This run uses the ASAP7 PDK with modified .lib files. The gates' delay, capacitance and power values were changed, so the results differ from those of the original ASAP7. The other PDK files (.lef, .gds, wire RC) are unchanged.

--- config.mk ---
export PLATFORM = asap7
export DESIGN_NAME = inst_fetch_queue
export DESIGN_NICKNAME = d
export VERILOG_FILES = /design/src/rtl/inst_fetch_queue.sv
export SDC_FILE = /design/constraint.sdc
export NUM_CORES = 1
export LEC_CHECK = 0
export BUFFER_PORTS_ARGS = -buffer_cell BUFx2_ASAP7_75t_R
export CORE_MARGIN = 1
export CORE_UTILIZATION = 45
export CORNER = TC
export CTS_CLUSTER_SIZE = 14
export DETAILED_ROUTE_END_ITERATION = 10
export GPL_TIMING_DRIVEN = 0
export PLACE_DENSITY = 0.65
export RECOVER_POWER = 25
export SETUP_SLACK_MARGIN = 15.0
export SLEW_MARGIN = 10
export SYNTH_ARGS = -nofsm -noshare
export SYNTH_HDL_FRONTEND = slang
export SYNTH_SLANG_ARGS = --single-unit
export TC_NLDM_LIB_FILES = /design/modified/asap7sc7p5t_AO_RVT_TT_nldm_211120.lib /design/modified/asap7sc7p5t_INVBUF_RVT_TT_nldm_220122.lib /design/modified/asap7sc7p5t_OA_RVT_TT_nldm_211120.lib /design/modified/asap7sc7p5t_SIMPLE_RVT_TT_nldm_211120.lib /design/modified/asap7sc7p5t_SEQ_RVT_TT_nldm_220123.lib
--- constraint.sdc ---
# times in ps, capacitances in fF
create_clock -name CLK -period 670 [get_ports CLK]
set_input_delay 33.5 -clock CLK [delete_from_list [all_inputs] [get_ports CLK]]
set_output_delay 33.5 -clock CLK [all_outputs]
set_load 1 [all_outputs]
--- src/rtl/inst_fetch_queue.sv ---
// Circular instruction/PC queue between the dual-issue fetch stage and decode.
// Define FQ_BYPASS_EN to let a bundle arriving at an empty queue drive the outputs in the same cycle.
module inst_fetch_queue #(
  parameter int unsigned DEPTH = 8,
  parameter int unsigned PTR_W = 3
) (
  input  logic             CLK,
  input  logic             RST,
  input  logic             in_valid,
  input  logic [31:0]      in_inst1,
  input  logic [31:0]      in_inst2,
  input  logic [31:0]      in_PC1,
  input  logic [31:0]      in_PC2,
  output logic             in_stall,
  input  logic             flush,
  input  logic [1:0]       deq_num,
  output logic             out_valid1,
  output logic             out_valid2,
  output logic [31:0]      out_inst1,
  output logic [31:0]      out_inst2,
  output logic [31:0]      out_PC1,
  output logic [31:0]      out_PC2,
  output logic [PTR_W:0]   count
);

  localparam int unsigned CW = PTR_W + 1;
  localparam logic [CW-1:0] FullThr = CW'(DEPTH - 2);

  logic [31:0]      r_mem_inst [DEPTH];
  logic [31:0]      r_mem_pc   [DEPTH];
  logic [PTR_W-1:0] r_head, r_tail;
  logic [CW-1:0]    r_count;

  logic [PTR_W-1:0] w_head_d, w_tail_d, w_head_p1, w_base;
  logic [CW-1:0]    w_count_d;
  logic             w_enq;
  logic [1:0]       w_deq_req, w_deq_eff;
  logic [1:0]       w_wr_en;
  logic [PTR_W-1:0] w_wr_idx0, w_wr_idx1;
  logic [31:0]      w_wr_inst0, w_wr_pc0, w_wr_inst1, w_wr_pc1;

  // Stall depends on registered count only, so a same-cycle dequeue never frees room.
  assign in_stall  = r_count > FullThr;
  assign w_enq     = in_valid && !in_stall;
  assign w_deq_req = (deq_num == 2'd3) ? 2'd2 : deq_num;
  assign w_deq_eff = (r_count < CW'(w_deq_req)) ? r_count[1:0] : w_deq_req;
  assign w_head_p1 = r_head + PTR_W'(1);
  assign w_base    = flush ? '0 : r_tail;
  assign count     = r_count;

`ifdef FQ_BYPASS_EN
  logic w_bypass;
  assign w_bypass = w_enq && (flush || (r_count == '0));
`endif

  always_comb begin
    w_head_d   = r_head;
    w_tail_d   = r_tail;
    w_count_d  = r_count;
    w_wr_en    = 2'b00;
    w_wr_idx0  = w_base;
    w_wr_idx1  = w_base + PTR_W'(1);
    w_wr_inst0 = in_inst1;
    w_wr_pc0   = in_PC1;
    w_wr_inst1 = in_inst2;
    w_wr_pc1   = in_PC2;

    if (flush) begin
      w_head_d  = '0;
      w_tail_d  = '0;
      w_count_d = '0;
    end else begin
      w_head_d  = r_head + PTR_W'(w_deq_eff);
      w_count_d = r_count - CW'(w_deq_eff);
    end

    if (w_enq) begin
`ifdef FQ_BYPASS_EN
      if (w_bypass) begin
        // Decode takes the first k bundle instructions directly; only the rest is stored.
        unique case (w_deq_req)
          2'd0: begin
            w_wr_en   = 2'b11;
            w_tail_d  = w_base + PTR_W'(2);
            w_count_d = CW'(2);
          end
          2'd1: begin
            w_wr_en    = 2'b01;
            w_wr_inst0 = in_inst2;
            w_wr_pc0   = in_PC2;
            w_tail_d   = w_base + PTR_W'(1);
            w_count_d  = CW'(1);
          end
          default: begin
            w_tail_d  = w_base;
            w_count_d = '0;
          end
        endcase
      end else
`endif
      begin
        w_wr_en   = 2'b11;
        w_tail_d  = w_base + PTR_W'(2);
        w_count_d = w_count_d + CW'(2);
      end
    end
  end

  always_comb begin
    out_valid1 = r_count != '0;
    out_valid2 = r_count > CW'(1);
    out_inst1  = out_valid1 ? r_mem_inst[r_head]    : '0;
    out_PC1    = out_valid1 ? r_mem_pc[r_head]      : '0;
    out_inst2  = out_valid2 ? r_mem_inst[w_head_p1] : '0;
    out_PC2    = out_valid2 ? r_mem_pc[w_head_p1]   : '0;
`ifdef FQ_BYPASS_EN
    if (w_bypass) begin
      out_valid1 = 1'b1;
      out_valid2 = 1'b1;
      out_inst1  = in_inst1;
      out_PC1    = in_PC1;
      out_inst2  = in_inst2;
      out_PC2    = in_PC2;
    end
`endif
  end

  always_ff @(posedge CLK) begin
    if (RST) begin
      r_head  <= '0;
      r_tail  <= '0;
      r_count <= '0;
    end else begin
      r_head  <= w_head_d;
      r_tail  <= w_tail_d;
      r_count <= w_count_d;
    end
  end

  // Storage carries no reset; entries are only observable once counted.
  always_ff @(posedge CLK) begin
    if (!RST) begin
      if (w_wr_en[0]) begin
        r_mem_inst[w_wr_idx0] <= w_wr_inst0;
        r_mem_pc[w_wr_idx0]   <= w_wr_pc0;
      end
      if (w_wr_en[1]) begin
        r_mem_inst[w_wr_idx1] <= w_wr_inst1;
        r_mem_pc[w_wr_idx1]   <= w_wr_pc1;
      end
    end
  end

endmodule

--- asap7_excerpts/config.mk ---
# Excerpt of asap7/config.mk
# The design's config.mk overrides what is set with ?=.
export DONT_USE_CELLS          = *x1p*_ASAP7* *xp*_ASAP7*
export DONT_USE_CELLS          += SDF* ICG*
export PLACE_DENSITY ?= 0.60
export MIN_ROUTING_LAYER       ?= M2
export MIN_CLK_ROUTING_LAYER   ?= M4
export MAX_ROUTING_LAYER       ?= M7
--- asap7_excerpts/tech.lef ---
# Excerpt of asap7/lef/asap7_tech_1x_201209.lef
LAYER M2
  TYPE ROUTING ;
  DIRECTION HORIZONTAL ;
  WIDTH 0.018 ;
  PITCH 0.045 0.036 ;
END M2
LAYER M3
  TYPE ROUTING ;
  DIRECTION VERTICAL ;
  PITCH 0.036 ;
  WIDTH 0.018 ;
END M3
LAYER M4
  TYPE ROUTING ;
  DIRECTION HORIZONTAL ;
  PITCH 0.048 ;
  WIDTH 0.024 ;
END M4
LAYER M5
  TYPE ROUTING ;
  DIRECTION VERTICAL ;
  PITCH 0.048 ;
  WIDTH 0.024 ;
END M5
LAYER M6
  TYPE ROUTING ;
  DIRECTION HORIZONTAL ;
  PITCH 0.064 ;
  WIDTH 0.032 ;
END M6
LAYER M7
  TYPE ROUTING ;
  DIRECTION VERTICAL ;
  PITCH 0.064 ;
  WIDTH 0.032 ;
  TYPE ROUTING ;
  DIRECTION VERTICAL ;
END M7
# Excerpt of asap7/lef/asap7sc7p5t_28_R_1x_220121a.lef
SITE asap7sc7p5t
  CLASS CORE ;
  SIZE 0.054 BY 0.270 ;
END asap7sc7p5t
--- asap7_excerpts/setRC.tcl ---
# Excerpt of asap7/setRC.tcl
# kohm/um and fF/um, for estimates until the routed wires are extracted.
set_layer_rc -layer M2 -resistance 4.62311E-02 -capacitance 1.84542E-01
set_layer_rc -layer M3 -resistance 3.63251E-02 -capacitance 1.53955E-01
set_layer_rc -layer M4 -resistance 2.03083E-02 -capacitance 1.89434E-01
set_layer_rc -layer M5 -resistance 1.93005E-02 -capacitance 1.71593E-01
set_layer_rc -layer M6 -resistance 1.18619E-02 -capacitance 1.76146E-01
set_layer_rc -layer M7 -resistance 1.25311E-02 -capacitance 1.47030E-01
set_wire_rc -signal -resistance 3.23151E-02 -capacitance 1.73323E-01
set_wire_rc -clock -resistance 5.13971E-02 -capacitance 1.44549E-01
--- asap7_excerpts/modified/cells.lib ---
/* modified .lib (not the original values) */
/* Excerpt of the modified library that the flow read. Cells: for some kinds of gate, the type with
   the most instances after synthesis (run 1). It also covers part of the worst setup path after
   layout (run 1). Delay tables are given for some arcs of that path, cut to the rows and columns
   near its slews and loads. Further tables are examples, with their first few index points only.
   All files have the units and conditions of the first. Everything else is left out. */
/* /design/modified/asap7sc7p5t_AO_RVT_TT_nldm_211120.lib (modified) */
library (asap7sc7p5t_AO_RVT_TT_nldm_211120) {
  delay_model : table_lookup;
  capacitive_load_unit (1,ff);
  leakage_power_unit : "1pW";
  time_unit : "1ps";
  voltage_unit : "1V";
  input_threshold_pct_fall : 50;
  input_threshold_pct_rise : 50;
  nom_voltage : 0.7;
  output_threshold_pct_fall : 50;
  output_threshold_pct_rise : 50;
  slew_lower_threshold_pct_fall : 10;
  slew_lower_threshold_pct_rise : 10;
  slew_upper_threshold_pct_fall : 90;
  slew_upper_threshold_pct_rise : 90;
  lu_table_template (delay_template_7x7_x1) {
    variable_1 : input_net_transition;
    variable_2 : total_output_net_capacitance;
  }
  power_lut_template (power_template_7x7_x1) {
    variable_1 : input_transition_time;
    variable_2 : total_output_net_capacitance;
  }
  cell (AO21x1_ASAP7_75t_R) {
    area : 0.08748;
    leakage_power () {
      value : 114.053;
    }
    pin (Y) {
      direction : output;
      function : "(A1 * A2) + (B)";
      max_capacitance : 46.08;
      timing () {
        related_pin : "A1";
        timing_sense : positive_unate;
        timing_type : combinational;
        cell_rise (delay_template_7x7_x1) {
          index_1 ("5, 10, 20");
          index_2 ("0.72, 1.44");
          values ( \
            "16.9968, 20.3328", \
            "18.1262, 21.4606", \
            "20.2007, 23.5387" \
          );
        }
      }
      internal_power () {
        related_pin : "B";
        when : "(!A1 * !A2)";
        rise_power (power_template_7x7_x1) {
          index_1 ("5, 10");
          index_2 ("0.72, 1.44");
          values ( \
            "0.0798469, 0.0830495", \
            "0.0765605, 0.0795822" \
          );
        }
      }
    }
    pin (A1) {
      direction : input;
      capacitance : 0.628308;
      rise_capacitance : 0.628308;
      fall_capacitance : 0.618651;
    }
    pin (A2) {
      direction : input;
      capacitance : 0.644123;
      rise_capacitance : 0.644123;
      fall_capacitance : 0.643659;
    }
    pin (B) {
      direction : input;
      capacitance : 0.644933;
      rise_capacitance : 0.637896;
      fall_capacitance : 0.644933;
    }
  }
}
/* /design/modified/asap7sc7p5t_INVBUF_RVT_TT_nldm_220122.lib (modified) */
library (asap7sc7p5t_INVBUF_RVT_TT_nldm_211120) {
  lu_table_template (delay_template_7x7_x1) {
    variable_1 : input_net_transition;
    variable_2 : total_output_net_capacitance;
  }
  cell (BUFx2_ASAP7_75t_R) {
    area : 0.0729;
    leakage_power () {
      value : 110.505;
    }
    pin (Y) {
      direction : output;
      function : "A";
      max_capacitance : 92.16;
    }
    pin (A) {
      direction : input;
      capacitance : 0.582364;
      rise_capacitance : 0.582364;
      fall_capacitance : 0.582311;
    }
  }
  cell (BUFx3_ASAP7_75t_R) {
    area : 0.08748;
    pin (Y) {
      direction : output;
      function : "A";
      max_capacitance : 92.16;
      timing () {
        related_pin : "A";
        timing_sense : positive_unate;
        timing_type : combinational;
        cell_rise (delay_template_7x7_x1) {
          index_1 ("10, 20");
          index_2 ("5.76, 11.52");
          values ( \
            "25.6195, 34.1351", \
            "29.1179, 37.5421" \
          );
        }
      }
    }
    pin (A) {
      direction : input;
      capacitance : 0.686253;
      rise_capacitance : 0.686253;
      fall_capacitance : 0.686227;
    }
  }
  cell (INVx1_ASAP7_75t_R) {
    area : 0.04374;
    leakage_power () {
      value : 72.1339;
    }
    pin (Y) {
      direction : output;
      function : "!A";
      max_capacitance : 46.08;
      timing () {
        related_pin : "A";
        timing_sense : negative_unate;
        timing_type : combinational;
        cell_rise (delay_template_7x7_x1) {
          index_1 ("20, 40");
          index_2 ("11.52, 23.04, 46.08");
          values ( \
            "44.0334, 80.4048, 152.921", \
            "50.0104, 86.2384, 159.033" \
          );
        }
      }
    }
    pin (A) {
      direction : input;
      capacitance : 0.849301;
      rise_capacitance : 0.849301;
      fall_capacitance : 0.848916;
    }
  }
}
/* /design/modified/asap7sc7p5t_OA_RVT_TT_nldm_211120.lib (modified) */
library (asap7sc7p5t_OA_RVT_TT_nldm_211120) {
  lu_table_template (delay_template_7x7_x1) {
    variable_1 : input_net_transition;
    variable_2 : total_output_net_capacitance;
  }
  power_lut_template (power_template_7x7_x1) {
    variable_1 : input_transition_time;
    variable_2 : total_output_net_capacitance;
  }
  cell (OA211x2_ASAP7_75t_R) {
    area : 0.11664;
    leakage_power () {
      value : 153.693;
    }
    pin (Y) {
      direction : output;
      function : "(A1 * B * C) + (A2 * B * C)";
      max_capacitance : 92.16;
      timing () {
        related_pin : "A1";
        timing_sense : positive_unate;
        timing_type : combinational;
        cell_fall (delay_template_7x7_x1) {
          index_1 ("20, 40, 80, 160");
          index_2 ("1.44, 2.88, 5.76");
          values ( \
            "36.3037, 40.375, 46.9443", \
            "41.4203, 45.4388, 51.9553", \
            "49.8484, 54.0961, 60.8196", \
            "62.6721, 67.204, 74.3784" \
          );
        }
      }
      internal_power () {
        related_pin : "C";
        when : "(!A1 * A2 * B)";
        rise_power (power_template_7x7_x1) {
          index_1 ("5, 10");
          index_2 ("1.44, 2.88, 5.76");
          values ( \
            "0.100348, 0.103644, 0.107856", \
            "0.099297, 0.102667, 0.107168" \
          );
        }
      }
    }
    pin (A1) {
      direction : input;
      capacitance : 0.561306;
      rise_capacitance : 0.555591;
      fall_capacitance : 0.561306;
    }
    pin (A2) {
      direction : input;
      capacitance : 0.594444;
      rise_capacitance : 0.594149;
      fall_capacitance : 0.594444;
    }
    pin (B) {
      direction : input;
      capacitance : 0.452884;
      rise_capacitance : 0.452884;
      fall_capacitance : 0.445681;
    }
    pin (C) {
      direction : input;
      capacitance : 0.465122;
      rise_capacitance : 0.465122;
      fall_capacitance : 0.455234;
    }
  }
}
/* /design/modified/asap7sc7p5t_SIMPLE_RVT_TT_nldm_211120.lib (modified) */
library (asap7sc7p5t_SIMPLE_RVT_TT_nldm_211120) {
  lu_table_template (delay_template_7x7_x1) {
    variable_1 : input_net_transition;
    variable_2 : total_output_net_capacitance;
  }
  cell (AND2x2_ASAP7_75t_R) {
    area : 0.08748;
    leakage_power () {
      value : 163.267;
    }
    pin (Y) {
      direction : output;
      function : "(A * B)";
      max_capacitance : 92.16;
    }
    pin (A) {
      direction : input;
      capacitance : 0.734656;
      rise_capacitance : 0.734656;
      fall_capacitance : 0.714557;
    }
    pin (B) {
      direction : input;
      capacitance : 0.800009;
      rise_capacitance : 0.799558;
      fall_capacitance : 0.800009;
    }
  }
  cell (AND3x1_ASAP7_75t_R) {
    area : 0.08748;
    pin (Y) {
      direction : output;
      function : "(A * B * C)";
      max_capacitance : 46.08;
      timing () {
        related_pin : "B";
        timing_sense : positive_unate;
        timing_type : combinational;
        cell_rise (delay_template_7x7_x1) {
          index_1 ("80, 160");
          index_2 ("0.72, 1.44");
          values ( \
            "25.626, 28.3743", \
            "31.292, 34.1864" \
          );
        }
      }
    }
    pin (A) {
      direction : input;
      capacitance : 0.896428;
      rise_capacitance : 0.895435;
      fall_capacitance : 0.896428;
    }
    pin (B) {
      direction : input;
      capacitance : 0.840583;
      rise_capacitance : 0.840583;
      fall_capacitance : 0.822474;
    }
    pin (C) {
      direction : input;
      capacitance : 0.839481;
      rise_capacitance : 0.839481;
      fall_capacitance : 0.819701;
    }
  }
  cell (FAx1_ASAP7_75t_R) {
    area : 0.20412;
    leakage_power () {
      value : 239.774;
    }
    pin (CON) {
      direction : output;
      function : "(!A * !B) + (!A * !CI) + (!B * !CI)";
      max_capacitance : 46.08;
      timing () {
        related_pin : "A";
        timing_sense : negative_unate;
        timing_type : combinational;
        cell_rise (delay_template_7x7_x1) {
          index_1 ("5, 10, 20");
          index_2 ("0.72, 1.44, 2.88");
          values ( \
            "13.6005, 17.5902, 25.5258", \
            "14.7334, 18.7611, 26.6871", \
            "16.7605, 20.7832, 28.7407" \
          );
        }
      }
    }
    pin (SN) {
      direction : output;
      function : "(A * B * !CI) + (A * !B * CI) + (!A * B * CI) + (!A * !B * !CI)";
      max_capacitance : 46.08;
    }
    pin (A) {
      direction : input;
      capacitance : 2.21062;
      rise_capacitance : 2.20618;
      fall_capacitance : 2.21062;
    }
    pin (B) {
      direction : input;
      capacitance : 2.41602;
      rise_capacitance : 2.41499;
      fall_capacitance : 2.41602;
    }
    pin (CI) {
      direction : input;
      capacitance : 1.8083;
      rise_capacitance : 1.80568;
      fall_capacitance : 1.8083;
    }
  }
  cell (NAND2x1_ASAP7_75t_R) {
    area : 0.08748;
    leakage_power () {
      value : 77.5502;
    }
    pin (Y) {
      direction : output;
      function : "(!A) + (!B)";
      max_capacitance : 46.08;
      timing () {
        related_pin : "A";
        timing_sense : negative_unate;
        timing_type : combinational;
        cell_rise (delay_template_7x7_x1) {
          index_1 ("5, 10");
          index_2 ("0.72, 1.44, 2.88");
          values ( \
            "6.74512, 8.67185, 12.4298", \
            "7.86013, 9.8501, 13.5955" \
          );
        }
      }
    }
    pin (A) {
      direction : input;
      capacitance : 1.12881;
      rise_capacitance : 1.12881;
      fall_capacitance : 1.08753;
    }
    pin (B) {
      direction : input;
      capacitance : 1.12898;
      rise_capacitance : 1.12728;
      fall_capacitance : 1.12898;
    }
  }
  cell (NOR2x1_ASAP7_75t_R) {
    area : 0.08748;
    leakage_power () {
      value : 73.0359;
    }
    pin (Y) {
      direction : output;
      function : "(!A * !B)";
      max_capacitance : 46.08;
      timing () {
        related_pin : "A";
        timing_sense : negative_unate;
        timing_type : combinational;
        cell_fall (delay_template_7x7_x1) {
          index_1 ("20, 40, 80");
          index_2 ("2.88, 5.76, 11.52, 23.04");
          values ( \
            "26.6215, 38.3295, 61.674, 108.465", \
            "35.0813, 47.2308, 70.9762, 117.334", \
            "47.248, 63.5412, 89.1096, 135.712" \
          );
        }
      }
    }
    pin (A) {
      direction : input;
      capacitance : 1.13154;
      rise_capacitance : 1.08903;
      fall_capacitance : 1.13154;
    }
    pin (B) {
      direction : input;
      capacitance : 1.14941;
      rise_capacitance : 1.14941;
      fall_capacitance : 1.14662;
    }
  }
  cell (OR3x1_ASAP7_75t_R) {
    area : 0.08748;
    leakage_power () {
      value : 116.568;
    }
    pin (Y) {
      direction : output;
      function : "(A) + (B) + (C)";
      max_capacitance : 46.08;
      timing () {
        related_pin : "A";
        timing_sense : positive_unate;
        timing_type : combinational;
        cell_rise (delay_template_7x7_x1) {
          index_1 ("5, 10");
          index_2 ("0.72, 1.44");
          values ( \
            "9.0472, 11.1282", \
            "10.1867, 12.2637" \
          );
        }
      }
    }
    pin (A) {
      direction : input;
      capacitance : 0.893179;
      rise_capacitance : 0.893179;
      fall_capacitance : 0.890012;
    }
    pin (B) {
      direction : input;
      capacitance : 0.835124;
      rise_capacitance : 0.818032;
      fall_capacitance : 0.835124;
    }
    pin (C) {
      direction : input;
      capacitance : 0.835555;
      rise_capacitance : 0.816869;
      fall_capacitance : 0.835555;
    }
  }
  cell (XOR2x2_ASAP7_75t_R) {
    area : 0.16038;
    leakage_power () {
      value : 189.043;
    }
    pin (Y) {
      direction : output;
      function : "(A * !B) + (!A * B)";
      max_capacitance : 92.16;
      timing () {
        related_pin : "A";
        timing_sense : positive_unate;
        timing_type : combinational;
        when : "!B";
        cell_rise (delay_template_7x7_x1) {
          index_1 ("5, 10");
          index_2 ("1.44, 2.88");
          values ( \
            "15.0063, 17.5513", \
            "15.7921, 18.3354" \
          );
        }
      }
    }
    pin (A) {
      direction : input;
      capacitance : 1.32601;
      rise_capacitance : 1.20837;
      fall_capacitance : 1.32601;
    }
    pin (B) {
      direction : input;
      capacitance : 1.39972;
      rise_capacitance : 1.39972;
      fall_capacitance : 1.38865;
    }
  }
}
/* /design/modified/asap7sc7p5t_SEQ_RVT_TT_nldm_220123.lib (modified) */
library (asap7sc7p5t_SEQ_RVT_TT_nldm_220123) {
  lu_table_template (delay_template_7x7) {
    variable_1 : input_net_transition;
    variable_2 : total_output_net_capacitance;
  }
  power_lut_template (passive_power_template_7x1) {
    variable_1 : input_transition_time;
  }
  cell (DFFHQNx1_ASAP7_75t_R) {
    area : 0.2916;
    leakage_power () {
      value : 252.711;
    }
    pin (QN) {
      direction : output;
      function : "IQN";
      max_capacitance : 46.08;
      timing () {
        related_pin : "CLK";
        timing_sense : non_unate;
        timing_type : rising_edge;
        cell_fall (delay_template_7x7) {
          index_1 ("10, 20");
          index_2 ("0.72, 1.44");
          values ( \
            "40.065, 44.5115", \
            "42.8457, 47.2935" \
          );
        }
      }
    }
    pin (CLK) {
      direction : input;
      capacitance : 0.712104;
      rise_capacitance : 0.711701;
      fall_capacitance : 0.712104;
      internal_power () {
        when : "(!D * !QN)";
        fall_power (passive_power_template_7x1) {
          index_1 ("5, 10");
          values ( \
            "0.476285, 0.473436" \
          );
        }
      }
    }
    pin (D) {
      direction : input;
      capacitance : 0.838233;
      rise_capacitance : 0.838233;
      fall_capacitance : 0.833559;
    }
    ff (IQN,IQNN) {
      clocked_on : "CLK";
      next_state : "!D";
    }
  }
}
The following results are with the modified .lib, not the original.
Use of the excerpt's cells after synthesis (run 1)

Instances and area:

| library cell     | number | area of all instances (µm²) |
|---|---|---|
| DFFHQNx1         | 522    | 152.215 |
| AO21x1           | 463    | 40.503 |
| OA211x2          | 393    | 45.840 |
| NAND2x1          | 368    | 32.193 |
| INVx1            | 332    | 14.522 |
| BUFx2            | 300    | 21.870 |
| AND2x2           | 180    | 15.746 |
| NOR2x1           | 155    | 13.559 |
| OR3x1            | 145    | 12.685 |
| BUFx3            | 60     | 5.249 |
| AND3x1           | 58     | 5.074 |
| XOR2x2           | 4      | 0.642 |
| FAx1             | 1      | 0.204 |
| other types (26) | 840    | 108.096 |
| all cells        | 3,821  | 468.397 |

Worst setup path after layout (run 1), arc by arc

Extracted parasitics: loads include the wires, and delays are computed at the effective capacitance, not at the whole load.

Path kind: flip-flop to output port
Launch clock arrival: 112.4 ps

Arc by arc:

| library cell | pins    | edge in and out | wire delay to the input (ps) | slew at the input (ps) | fanout | output load (fF) | cell delay (ps) | output arrival (ps) |
|---|---|---|---|---|---|---|---|---|
| DFFHQNx1     | CLK->QN | rise->fall      | 0.0                          | 17.5                   | 1      | 0.73             | 42.2            | 154.6 |
| BUFx2        | A->Y    | fall->fall      | 0.0                          | 15.7                   | 6      | 4.91             | 31.0            | 185.6 |
| INVx1        | A->Y    | fall->rise      | 0.4                          | 23.7                   | 8      | 12.04            | 44.9            | 231.0 |
| AND3x1       | B->Y    | rise->rise      | 0.4                          | 92.4                   | 1      | 0.71             | 26.5            | 257.8 |
| BUFx3        | A->Y    | rise->rise      | 0.0                          | 10.0                   | 6      | 10.84            | 30.8            | 288.7 |
| NOR2x1       | A->Y    | rise->fall      | 1.2                          | 42.4                   | 6      | 10.63            | 67.5            | 357.4 |
| BUFx2        | A->Y    | fall->fall      | 1.3                          | 105.1                  | 10     | 14.07            | 66.2            | 425.0 |
| OA211x2      | A1->Y   | fall->fall      | 11.6                         | 72.8                   | 1      | 1.58             | 48.6            | 485.2 |
| BUFx2        | A->Y    | fall->fall      | 0.4                          | 16.7                   | 1      | 1.16             | 23.8            | 509.4 |

Arrival: 509.5 ps
Data required time: 636.5 ps
Path slack: 127.0 ps

The following results are with the modified .lib, not the original.
==> impl_metrics.ini, run 1 <==
[pwr]
leakage_nw = 525
p_per_area_nw_per_um2 = 4930
ir_drop_mv = 3.38

[setup_path]
critPathKind = register to primary output
arrival_ps = 509
start_kind = register
r2r_cells = 8
r2r_setup_slack_ps = 259
cp_max_fo = 10
crit_required_ps = 637
end_kind = primary output

[die]
dieWidth_um = 34.3
coreArea_um2 = 1030
die_area_um2 = 1170
num_rows = 119
dieHeight_um = 34.3
num_io_pins = 269
start_util_pct = 45.3

[yosys]
synth_compound_area_share_pct = 39.8
synth_fa_ha_area_share_pct = 0.0436
ys_warn_count = 1
yosys.area_share.simple_pct = 17.5
synth_comb_area_leader = compound AO/OA/AOI/OAI gates
yosys_register_bits = 522
synth.distinct_cells = 39
synth-seq-area-share_pct = 32.5
syn-num-nets = 3956
syn_inst = 3821
synth_area_um2 = 468
synth_xor_area_share_pct = 0.240
avgSynthCellArea_um2 = 0.123

[detailed_routing]
firstDrtPassIters = 5
dr.first_iter.drc_count = 1396
vias = 47000
m2_length_um = 6330
wl_per_cell_um = 4.23
m4_length_um = 3960
ant_nets = 0
drt-total-wl_um = 20900
wl_m3_um = 9510
vias_per_cell = 9.50
drc = 0

[final_layout]
fin_nets = 4784
final_cell_mix = BUFx2 (1,100), DFFHQNx1 (522), AO21x1 (463)
seqCellArea_um2 = 152
fill_cells = 5927
drive_gt1_share_pct = 51.2
syn_to_final_growth_pct = 16.8
multiInputGateArea_um2 = 269
final_common_cell = BUFx2
diodes = 0

[clock_network]
postCtsResizedCells = 0
clk_pin_slew_ps = 18
cts-root-buf = BUFx8
insertion_delay_ps = 113
htree_levels = 2
clockBufferDepth = 3
cts_tree = done
numCtsBuffers = 43
clock_sinks = 522

[status]
status = finished, final reports clean

[sta]
slew_violations = 0
fmax_mhz = 1840
rsz0062_at_grt = false
slew_headroom_pct = 48.0
finalClockSkew_ps = 11.5
worst_pin_slew_ps = 167
setup_viol = 0
final.min_clock_period_ps = 543
period_share_pct = 81.0
tns_ps = 0
worst_slack_ps = 127
final_hold_viol_count = 0

[min_path]
holdPathStages = 5
min_path_type = input pin to register

[place]
dp_hpwl_um = 13900
portBuffers = 266
routabilityCongestion = 0.675
pre_cts_ws_ps = 264

[grt]
grt_pass1_wl_um = 27500
grt_pass1_vias = 38400
grt_max_degree = 15
overflow = 0
globalRouteTotalUtil_pct = 20.2

[job]
drv_cap = 0
-- worst max-delay path, cell delays in order, from the launching register on --
cell and delay (ps):
DFFHQNx1 42, BUFx2 31, INVx1 45, AND3x1 26, BUFx3 31, NOR2x1 68, BUFx2 66, OA211x2 49
BUFx2 24
-- stage by stage --
| stage | cells | instance area (um2) | hold slack (ps) | util (%) | power [W] |
|---|---|---|---|---|---|
| global placement | 4385 | 496 | 52.0 | 48.0 | 0.00176 |
| CTS | 4947 | 548 | 0.0150 | 53.0 | 0.00267 |
| floorplan | 3821 | 468 | 47.1 | - | 0.00162 |
| global route | 4948 | 547 | 0.206 | 52.9 | 0.00275 |
| finish | 4948 | 547 | 5.22 | 52.9 | 0.00270 |
| detailed placement | 4385 | 496 | 52.8 | 48.0 | 0.00177 |
-- area by class of cell --
cell class | count | area share [%]
well taps | 298 | 1.59
multi-input cells | 2574 | 49.2
flip-flops and latches | 522 | 27.8
clock inverters | 1 | 0.0586
plain buffers | 391 | 5.70
inverters | 334 | 2.67
clock buffers | 45 | 2.50
repair buffers | 783 | 10.4
-- synth_stat cells, drive strengths merged --
| library cell | count | share of area, % |
|---|---|---|
| AO222 | 74 | 2.8 |
| INV | 334 | 3.1 |
| NOR2 | 155 | 2.9 |
| AND3 | 59 | 1.1 |
| OAI22 | 63 | 2.0 |
| FA | 1 | 0.044 |
| AO32 | 17 | 0.42 |
| OA21 | 337 | 7.3 |
| OAI21 | 21 | 0.52 |
| AO21 | 463 | 8.6 |
| AND2 | 180 | 3.4 |
| NOR3 | 2 | 0.096 |
| OR2 | 2 | 0.037 |
| OA211 | 393 | 9.8 |
| XOR2 | 4 | 0.14 |
| OR4 | 3 | 0.065 |
| AOI21 | 18 | 0.45 |
| XNOR2 | 3 | 0.10 |
| NAND2 | 370 | 6.9 |
| AND5 | 1 | 0.062 |
| AND4 | 4 | 0.090 |
| OR5 | 1 | 0.025 |
| OR3 | 146 | 2.7 |
| OA22 | 165 | 5.1 |
| AO221 | 90 | 2.8 |
| BUF | 391 | 6.8 |
| DFFHQN | 522 | 32 |
| NAND3 | 2 | 0.068 |
-- repair_timing --
action | 4_1_cts | 5_1_grt
hold buffers | 516 | 1
endpoints found under the hold margin | 522 | 1
setup buffers | 0 | 0
-- kinds of logic (layout without fill, tap and decap cells) --
family / count (synthesis) / count (layout)
adders and majority gates: 1 / 1
AOI/OAI and AO/OA: 1641 / 1641
and+or+nand+nor: 925 / 925
DFF: 522 / 522
buffers and inverters: 725 / 1554
xor gates and xnor gates: 7 / 7
-- path summary, 6_finish.rpt --
kind | endpoint | from
worst min register to register | r_mem_pc[3][21] | r_mem_pc[3][21]
worst max register to register | r_mem_inst[3][28] | count[2]
worst min-delay path | r_mem_inst[6][10] | in_inst1[10]
worst max-delay path | out_PC2[1] | r_head[0]
-- registers in the layout (all words and copies together), names as in the netlist --
register / count
r_mem_pc: 256
r_mem_inst: 256
r_head: 3
r_tail: 3
count: 4
-- report_power, final --
part	switching, W	internal, W	leakage, nW	total, W
Sequential	0.000120	0.000963	129	0.00108
Clock	0.000464	0.000401	17.8	0.000865
Combinational	0.000402	0.000349	378	0.000751
-- metal layers --
layer  GRT usage (%)  share of wire (%)  vias to the layer above
M1                 -                  -                    15300
M7             0.508               0.28                        -
M5              6.24                5.0                       45
M4              9.91                 19                      874
M6             0.109               0.22                       16
M2              43.1                 30                    25200
M3              39.6                 45                     5506
Note: power is estimated with default switching activity, not from simulation.
==> run 2, diff against run 1 <==
ABC_AREA = 1   (was default)
PLACE_DENSITY = 0.64   (was 0.65)
clock period = 510 ps   (was 670 ps; I/O delays follow)
The following results are with the modified .lib, not the original.
==> impl_metrics.ini, run 2 <==
[min_path]
min_path_type = input pin to register
hold_end = r_mem_pc[7][11]
holdPathStages = 6
hold_start = in_PC1[11]

[status]
status = finished, final reports clean

[detailed_routing]
dr.first_iter.drc_count = 1175
drt-total-wl_um = 23500
drc = 0
ant_nets = 0
wl_per_cell_um = 3.64
firstDrtPassIters = 6
vias_per_cell = 8.53
vias = 55000

[grt]
grt_max_degree = 16
grt_pass1_vias = 46800
overflow = 0
globalRouteTotalUtil_pct = 18.7
grt_pass1_wl_um = 31600

[sta]
final.min_clock_period_ps = 491
slew_violations = 0
finalClockSkew_ps = 13.4
tns_ps = 0
holdWs_ps = 10.9
slew_headroom_pct = 60.6
period_share_pct = 96.3
setup_viol = 0
final_hold_viol_count = 0
worst_pin_slew_ps = 126
worst_slack_ps = 19.0
fmax_mhz = 2040
rsz0062_at_grt = true

[clock_network]
cts-root-buf = BUFx8
cts_tree = done
clock_sinks = 522
insertion_delay_ps = 117
numCtsBuffers = 43
clockBufferDepth = 3
htree_levels = 2
clk_pin_slew_ps = 20

[place]
dp_hpwl_um = 16500
portBuffers = 251
routabilityCongestion = 0.654
pre_cts_ws_ps = 97.8

[setup_path]
crit_required_ps = 485
start_kind = register
r2r_cells = 13
path_cells = BUFx3 > INVx2 > NAND2x1 > INVx1 > BUFx3 > BUFx3 > AOI22x1 > NAND3x1 > AND3x1 > BUFx2
slowest_stage = BUFx3
end_kind = primary output
r2r_setup_slack_ps = 29
slowest_delay_ps = 52
r2r-start = count[0]
arrival_ps = 465
cp_max_fo = 10
critPathKind = register to primary output
cp-startpoint = r_head[1]
crit_top_cell = BUFx3
reg2reg_to = r_mem_pc[7][17]

[yosys]
synth_top_area_share_pct = 25.9
synth_top_cells_by_count = AND3x1 (607), DFFHQNx1 (522), AO21x1 (520)
avgSynthCellArea_um2 = 0.115
synth_area_um2 = 588
yosysMostFrequentCell = AND3x1
synth_area_leaders = DFFHQNx1 (26%), NAND3x1 (9.8%), AND3x1 (9.0%), AO21x1 (7.7%), NAND2x1 (7.0%)
synth.distinct_cells = 31
syn-num-nets = 5237
yosys.area.top_type = DFFHQNx1
synth-seq-area-share_pct = 25.9
ys_warn_count = 1
synthFlopType = DFFHQNx1
yosys_register_bits = 522
syn_inst = 5102
async_flop_share_pct = 0

[die]
die_area_um2 = 1450
dieWidth_um = 38.1
start_util_pct = 45.4
num_rows = 133
coreArea_um2 = 1300
dieHeight_um = 38.1
num_io_pins = 269

[final_layout]
drive_gt1_share_pct = 35.6
fin_nets = 6253
syn_to_final_growth_pct = 15.7
final_common_cell = BUFx2
final_cell_mix = BUFx2 (1,367), AND3x1 (608), DFFHQNx1 (522)
final_core_util_pct = 52.5
diodes = 0

[job]
drv_cap = 0

[pwr]
p_per_area_nw_per_um2 = 6280
ir_drop_mv = 3.53
leakage_nw = 615
## run 2: cell count changes after synthesis, sizes merged, moves of 129 or more
cell,before,now
AND3,59,608
AOI22,0,129
NAND2,370,585
NAND3,2,359
OA21,337,68
OA211,393,0
OA22,165,0
OR2,2,193
OR3,146,466
## run 2: worst max-delay path: cells and delay by family, from the launching register on
family / cells / cell delay (ps)
buffers and inverters: 6 / 216
and+or+nand+nor: 3 / 56
AOI/OAI and AO/OA: 1 / 21
DFF: 1 / 43
## run 2: cell type report
type / count / area (um2)
well taps: 333 / 9.71
fillers: 7312 / 616
inverters: 411 / 18.0
multi-input cells: 3665 / 373
plain buffers: 503 / 42.3
repair buffers: 972 / 70.9
clock buffers: 45 / 13.7
clock inverters: 1 / 0.321
flip-flops and latches: 522 / 152
## run 2: kinds of logic after synthesis
kind of cell    after synthesis  synth area share [%]
simple gates               2625                  44.7
flops                       522                  25.9
buf+inv                     915                  10.6
compound gates             1038                  18.7
fa+ha+maj                     1                0.0347
xor+xnor                      1                0.0273
## run 2: through the flow
step           cell area, um2  std cells  total power [W]
5_1_grt                   680       6452          0.00435
6_report                  680       6452          0.00427
3_3_place_gp              616       5686          0.00296
3_5_place_dp              616       5686          0.00297
4_1_cts                   682       6452          0.00423
2_1_floorplan             588       5102          0.00272
## run 2: layer usage
metal / track usage (%) / routed length, um / vias to the layer above
M4: 9.01 / 3960 / 704
M1: - / - / 19200
M6: 0.145 / 38 / 8
M2: 40.8 / 7730 / 29700
M5: 4.55 / 943 / 40
M7: 0.180 / 25 / -
M3: 36.9 / 10800 / 5405
## run 2: how the worst max path moves through the flow
stage	to	cells past startpoint
after floorplan	out_PC2[21]	11
after global placement	out_inst2[29]	11
after detailed placement	out_inst2[29]	11
after CTS	out_PC2[26]	10
after global routing	out_inst1[30]	8
final	out_PC2[26]	10
## run 2: timing repair
action	CTS	global route
pin swaps	0	0
hold buffers	721	0
gates resized for setup	9	5
setup buffers	0	0
endpoints found under the setup margin	46	34
hold endpoints to repair	522	0
## run 2: where the power goes
group	switching, W	internal, W	leakage (nW)
Clock	0.000625	0.000527	17.8
Sequential	0.000254	0.00135	130
Combinational	0.000819	0.000690	467
==> run 3, diff against run 2 <==
CAP_MARGIN = 20   (was default)
CELL_PAD_IN_SITES_DETAIL_PLACEMENT = 2   (was default)
CELL_PAD_IN_SITES_GLOBAL_PLACEMENT = 2   (was default)
CORE_UTILIZATION = 40   (was 45)
HOLD_SLACK_MARGIN = 12.0   (was default)
PLACE_DENSITY = 0.83   (was 0.64)
The following results are with the modified .lib, not the original.
==> impl_metrics.ini, run 3 (synthesis results as in run 2) <==
[sta]
worst_pin_slew_ps = 181
slew_headroom_pct = 43.3
slew_violations = 0
setup_viol = 0
holdWs_ps = 22.3
period_share_pct = 98.7
final.min_clock_period_ps = 503
final_hold_viol_count = 0
finalClockSkew_ps = 15.1
tns_ps = 0
fmax_mhz = 1990
rsz0062_at_grt = true

[setup_path]
critPathKind = register to register
arrival_ps = 609
slowest_delay_ps = 75
critical-path-top-delay-family = buffers and inverters
crit_required_ps = 615
start_kind = register
crit_buf_inv = 6
end_kind = register
slowest_stage = BUFx2
crit_top_cell = BUFx2
cp_max_fo = 10
path_cells = BUFx2 > OR3x1 > NAND3x1 > BUFx2 > INVx1 > AND3x1 > BUFx12f > NAND2x1 > NAND2x2 > BUFx2 > BUFx2 > OR2x2 > NAND2x2

[die]
start_util_pct = 40.3
die_area_um2 = 1630
coreArea_um2 = 1460
dieWidth_um = 40.3
num_rows = 141
num_io_pins = 269
dieHeight_um = 40.3

[job]
drv_cap = 0

[clock_network]
cts_tree = done
clock_sinks = 522
insertion_delay_ps = 121
htree_levels = 2
clockBufferDepth = 3
cts-root-buf = BUFx8
numCtsBuffers = 43
clk_pin_slew_ps = 20
cts_setup_buffers = 0

[final_layout]
drive_gt1_share_pct = 37.0
syn_to_final_growth_pct = 17.6
fin_nets = 6380
final_cell_mix = BUFx2 (1,468), AND3x1 (608), DFFHQNx1 (522)
diodes = 0
final_core_util_pct = 47.4
final_common_cell = BUFx2

[pwr]
swShare_pct = 40.7
leakage_nw = 625
intPower_w = 0.00259
power.share.clock_pct = 26.8
ir_drop_mv = 3.40
p_per_area_nw_per_um2 = 6330
switchingPower_w = 0.00178
fin_total_pwr_w = 0.00437
p_comb_share_pct = 36.1
seq_power_share_pct = 37.0

[place]
dp_hpwl_um = 18500
portBuffers = 251
routabilityCongestion = 0.639

[grt]
overflow = 0
grt_pass1_vias = 53400
globalRouteTotalUtil_pct = 20.2
grt_pass1_wl_um = 38100
grt_max_degree = 16

[detailed_routing]
vias_per_cell = 8.85
drt-total-wl_um = 28400
wl_per_cell_um = 4.30
dr.first_iter.drc_count = 1076
vias = 58500
drc = 0
ant_nets = 0
firstDrtPassIters = 7

[min_path]
min_path_type = input pin to register

[status]
status = finished, final reports clean
==> run 3: cell types whose count changed in the layout (fill, tap and decap cells not counted), moves of 2 or more <==
cell,delta
BUFx2,+101
BUFx3,+14
BUFx4f,+7
BUFx5,+3
BUFx6f,+3
BUFx12f,+2
==> run 3: worst min-delay path, stage by stage <==
cell,delay (ps)
BUFx2,16
BUFx2,18
BUFx2,22
BUFx2,31
AND3x1,16
OR3x1,18
==> run 3: final cells by class <==
class | instances | area (um2)
Sequential cell | 522 | 152
Multi-Input combinational cell | 3665 | 373
Clock inverter | 1 | 0.321
Timing Repair Buffer | 1099 | 80.1
Tap cell | 353 | 10.3
Clock buffer | 48 | 14.1
Buffer | 503 | 43.4
Fill cell | 10200 | 767
Inverter | 411 | 18.1
==> run 3: repair_timing <==
item | 4_1_cts | 5_1_grt
pin swaps | 0 | 0
hold buffers | 848 | 0
hold endpoints to repair | 522 | 0
gates resized for setup | 15 | 25
setup endpoints to repair | 117 | 66
==> run 3: routing by layer <==
metal  track usage (%)  vias to the layer above  wire length [um]
M7              0.0716                        -                11
M6              0.0302                        4                17
M5                5.06                       19              1140
M4                7.64                      717              3960
M3                42.5                     5263             13800
M2                42.9                    33000              9430
M1                   -                    19500                 -
==> run 3: metrics by stage <==
step	area [um2]	cells	setup slack, ps
final	691	6602	6.54
after global routing	691	6602	7.38
after CTS	693	6602	12.8
after detailed placement	616	5706	87.1
after global placement	616	5706	88.9
after floorplan	588	5102	222
==> run 3: power groups by stage <==
| stage | clock network [W] | registers [W] | logic [W] |
|---|---|---|---|
| after global placement | 0 | 0.00164 | 0.00134 |
| after global routing | 0.00120 | 0.00163 | 0.00162 |
| final | 0.00117 | 0.00162 | 0.00158 |
| after floorplan | 0 | 0.00161 | 0.00111 |
| after detailed placement | 0 | 0.00164 | 0.00136 |
| after CTS | 0.00116 | 0.00161 | 0.00152 |
==> run 3: final timing paths <==
| path | startpoint | endpoint | slack [ps] | cells after the start |
|---|---|---|---|---|
| worst max-delay path | count[0] | r_mem_pc[0][24] | 7 | 13 |
| worst min-delay path | in_inst1[23] | r_mem_inst[5][23] | 22 | 6 |
| worst min register to register | r_mem_pc[2][16] | r_mem_pc[2][16] | 57 | 2 |
| worst max register to register | count[0] | r_mem_pc[0][24] | 7 | 13 |
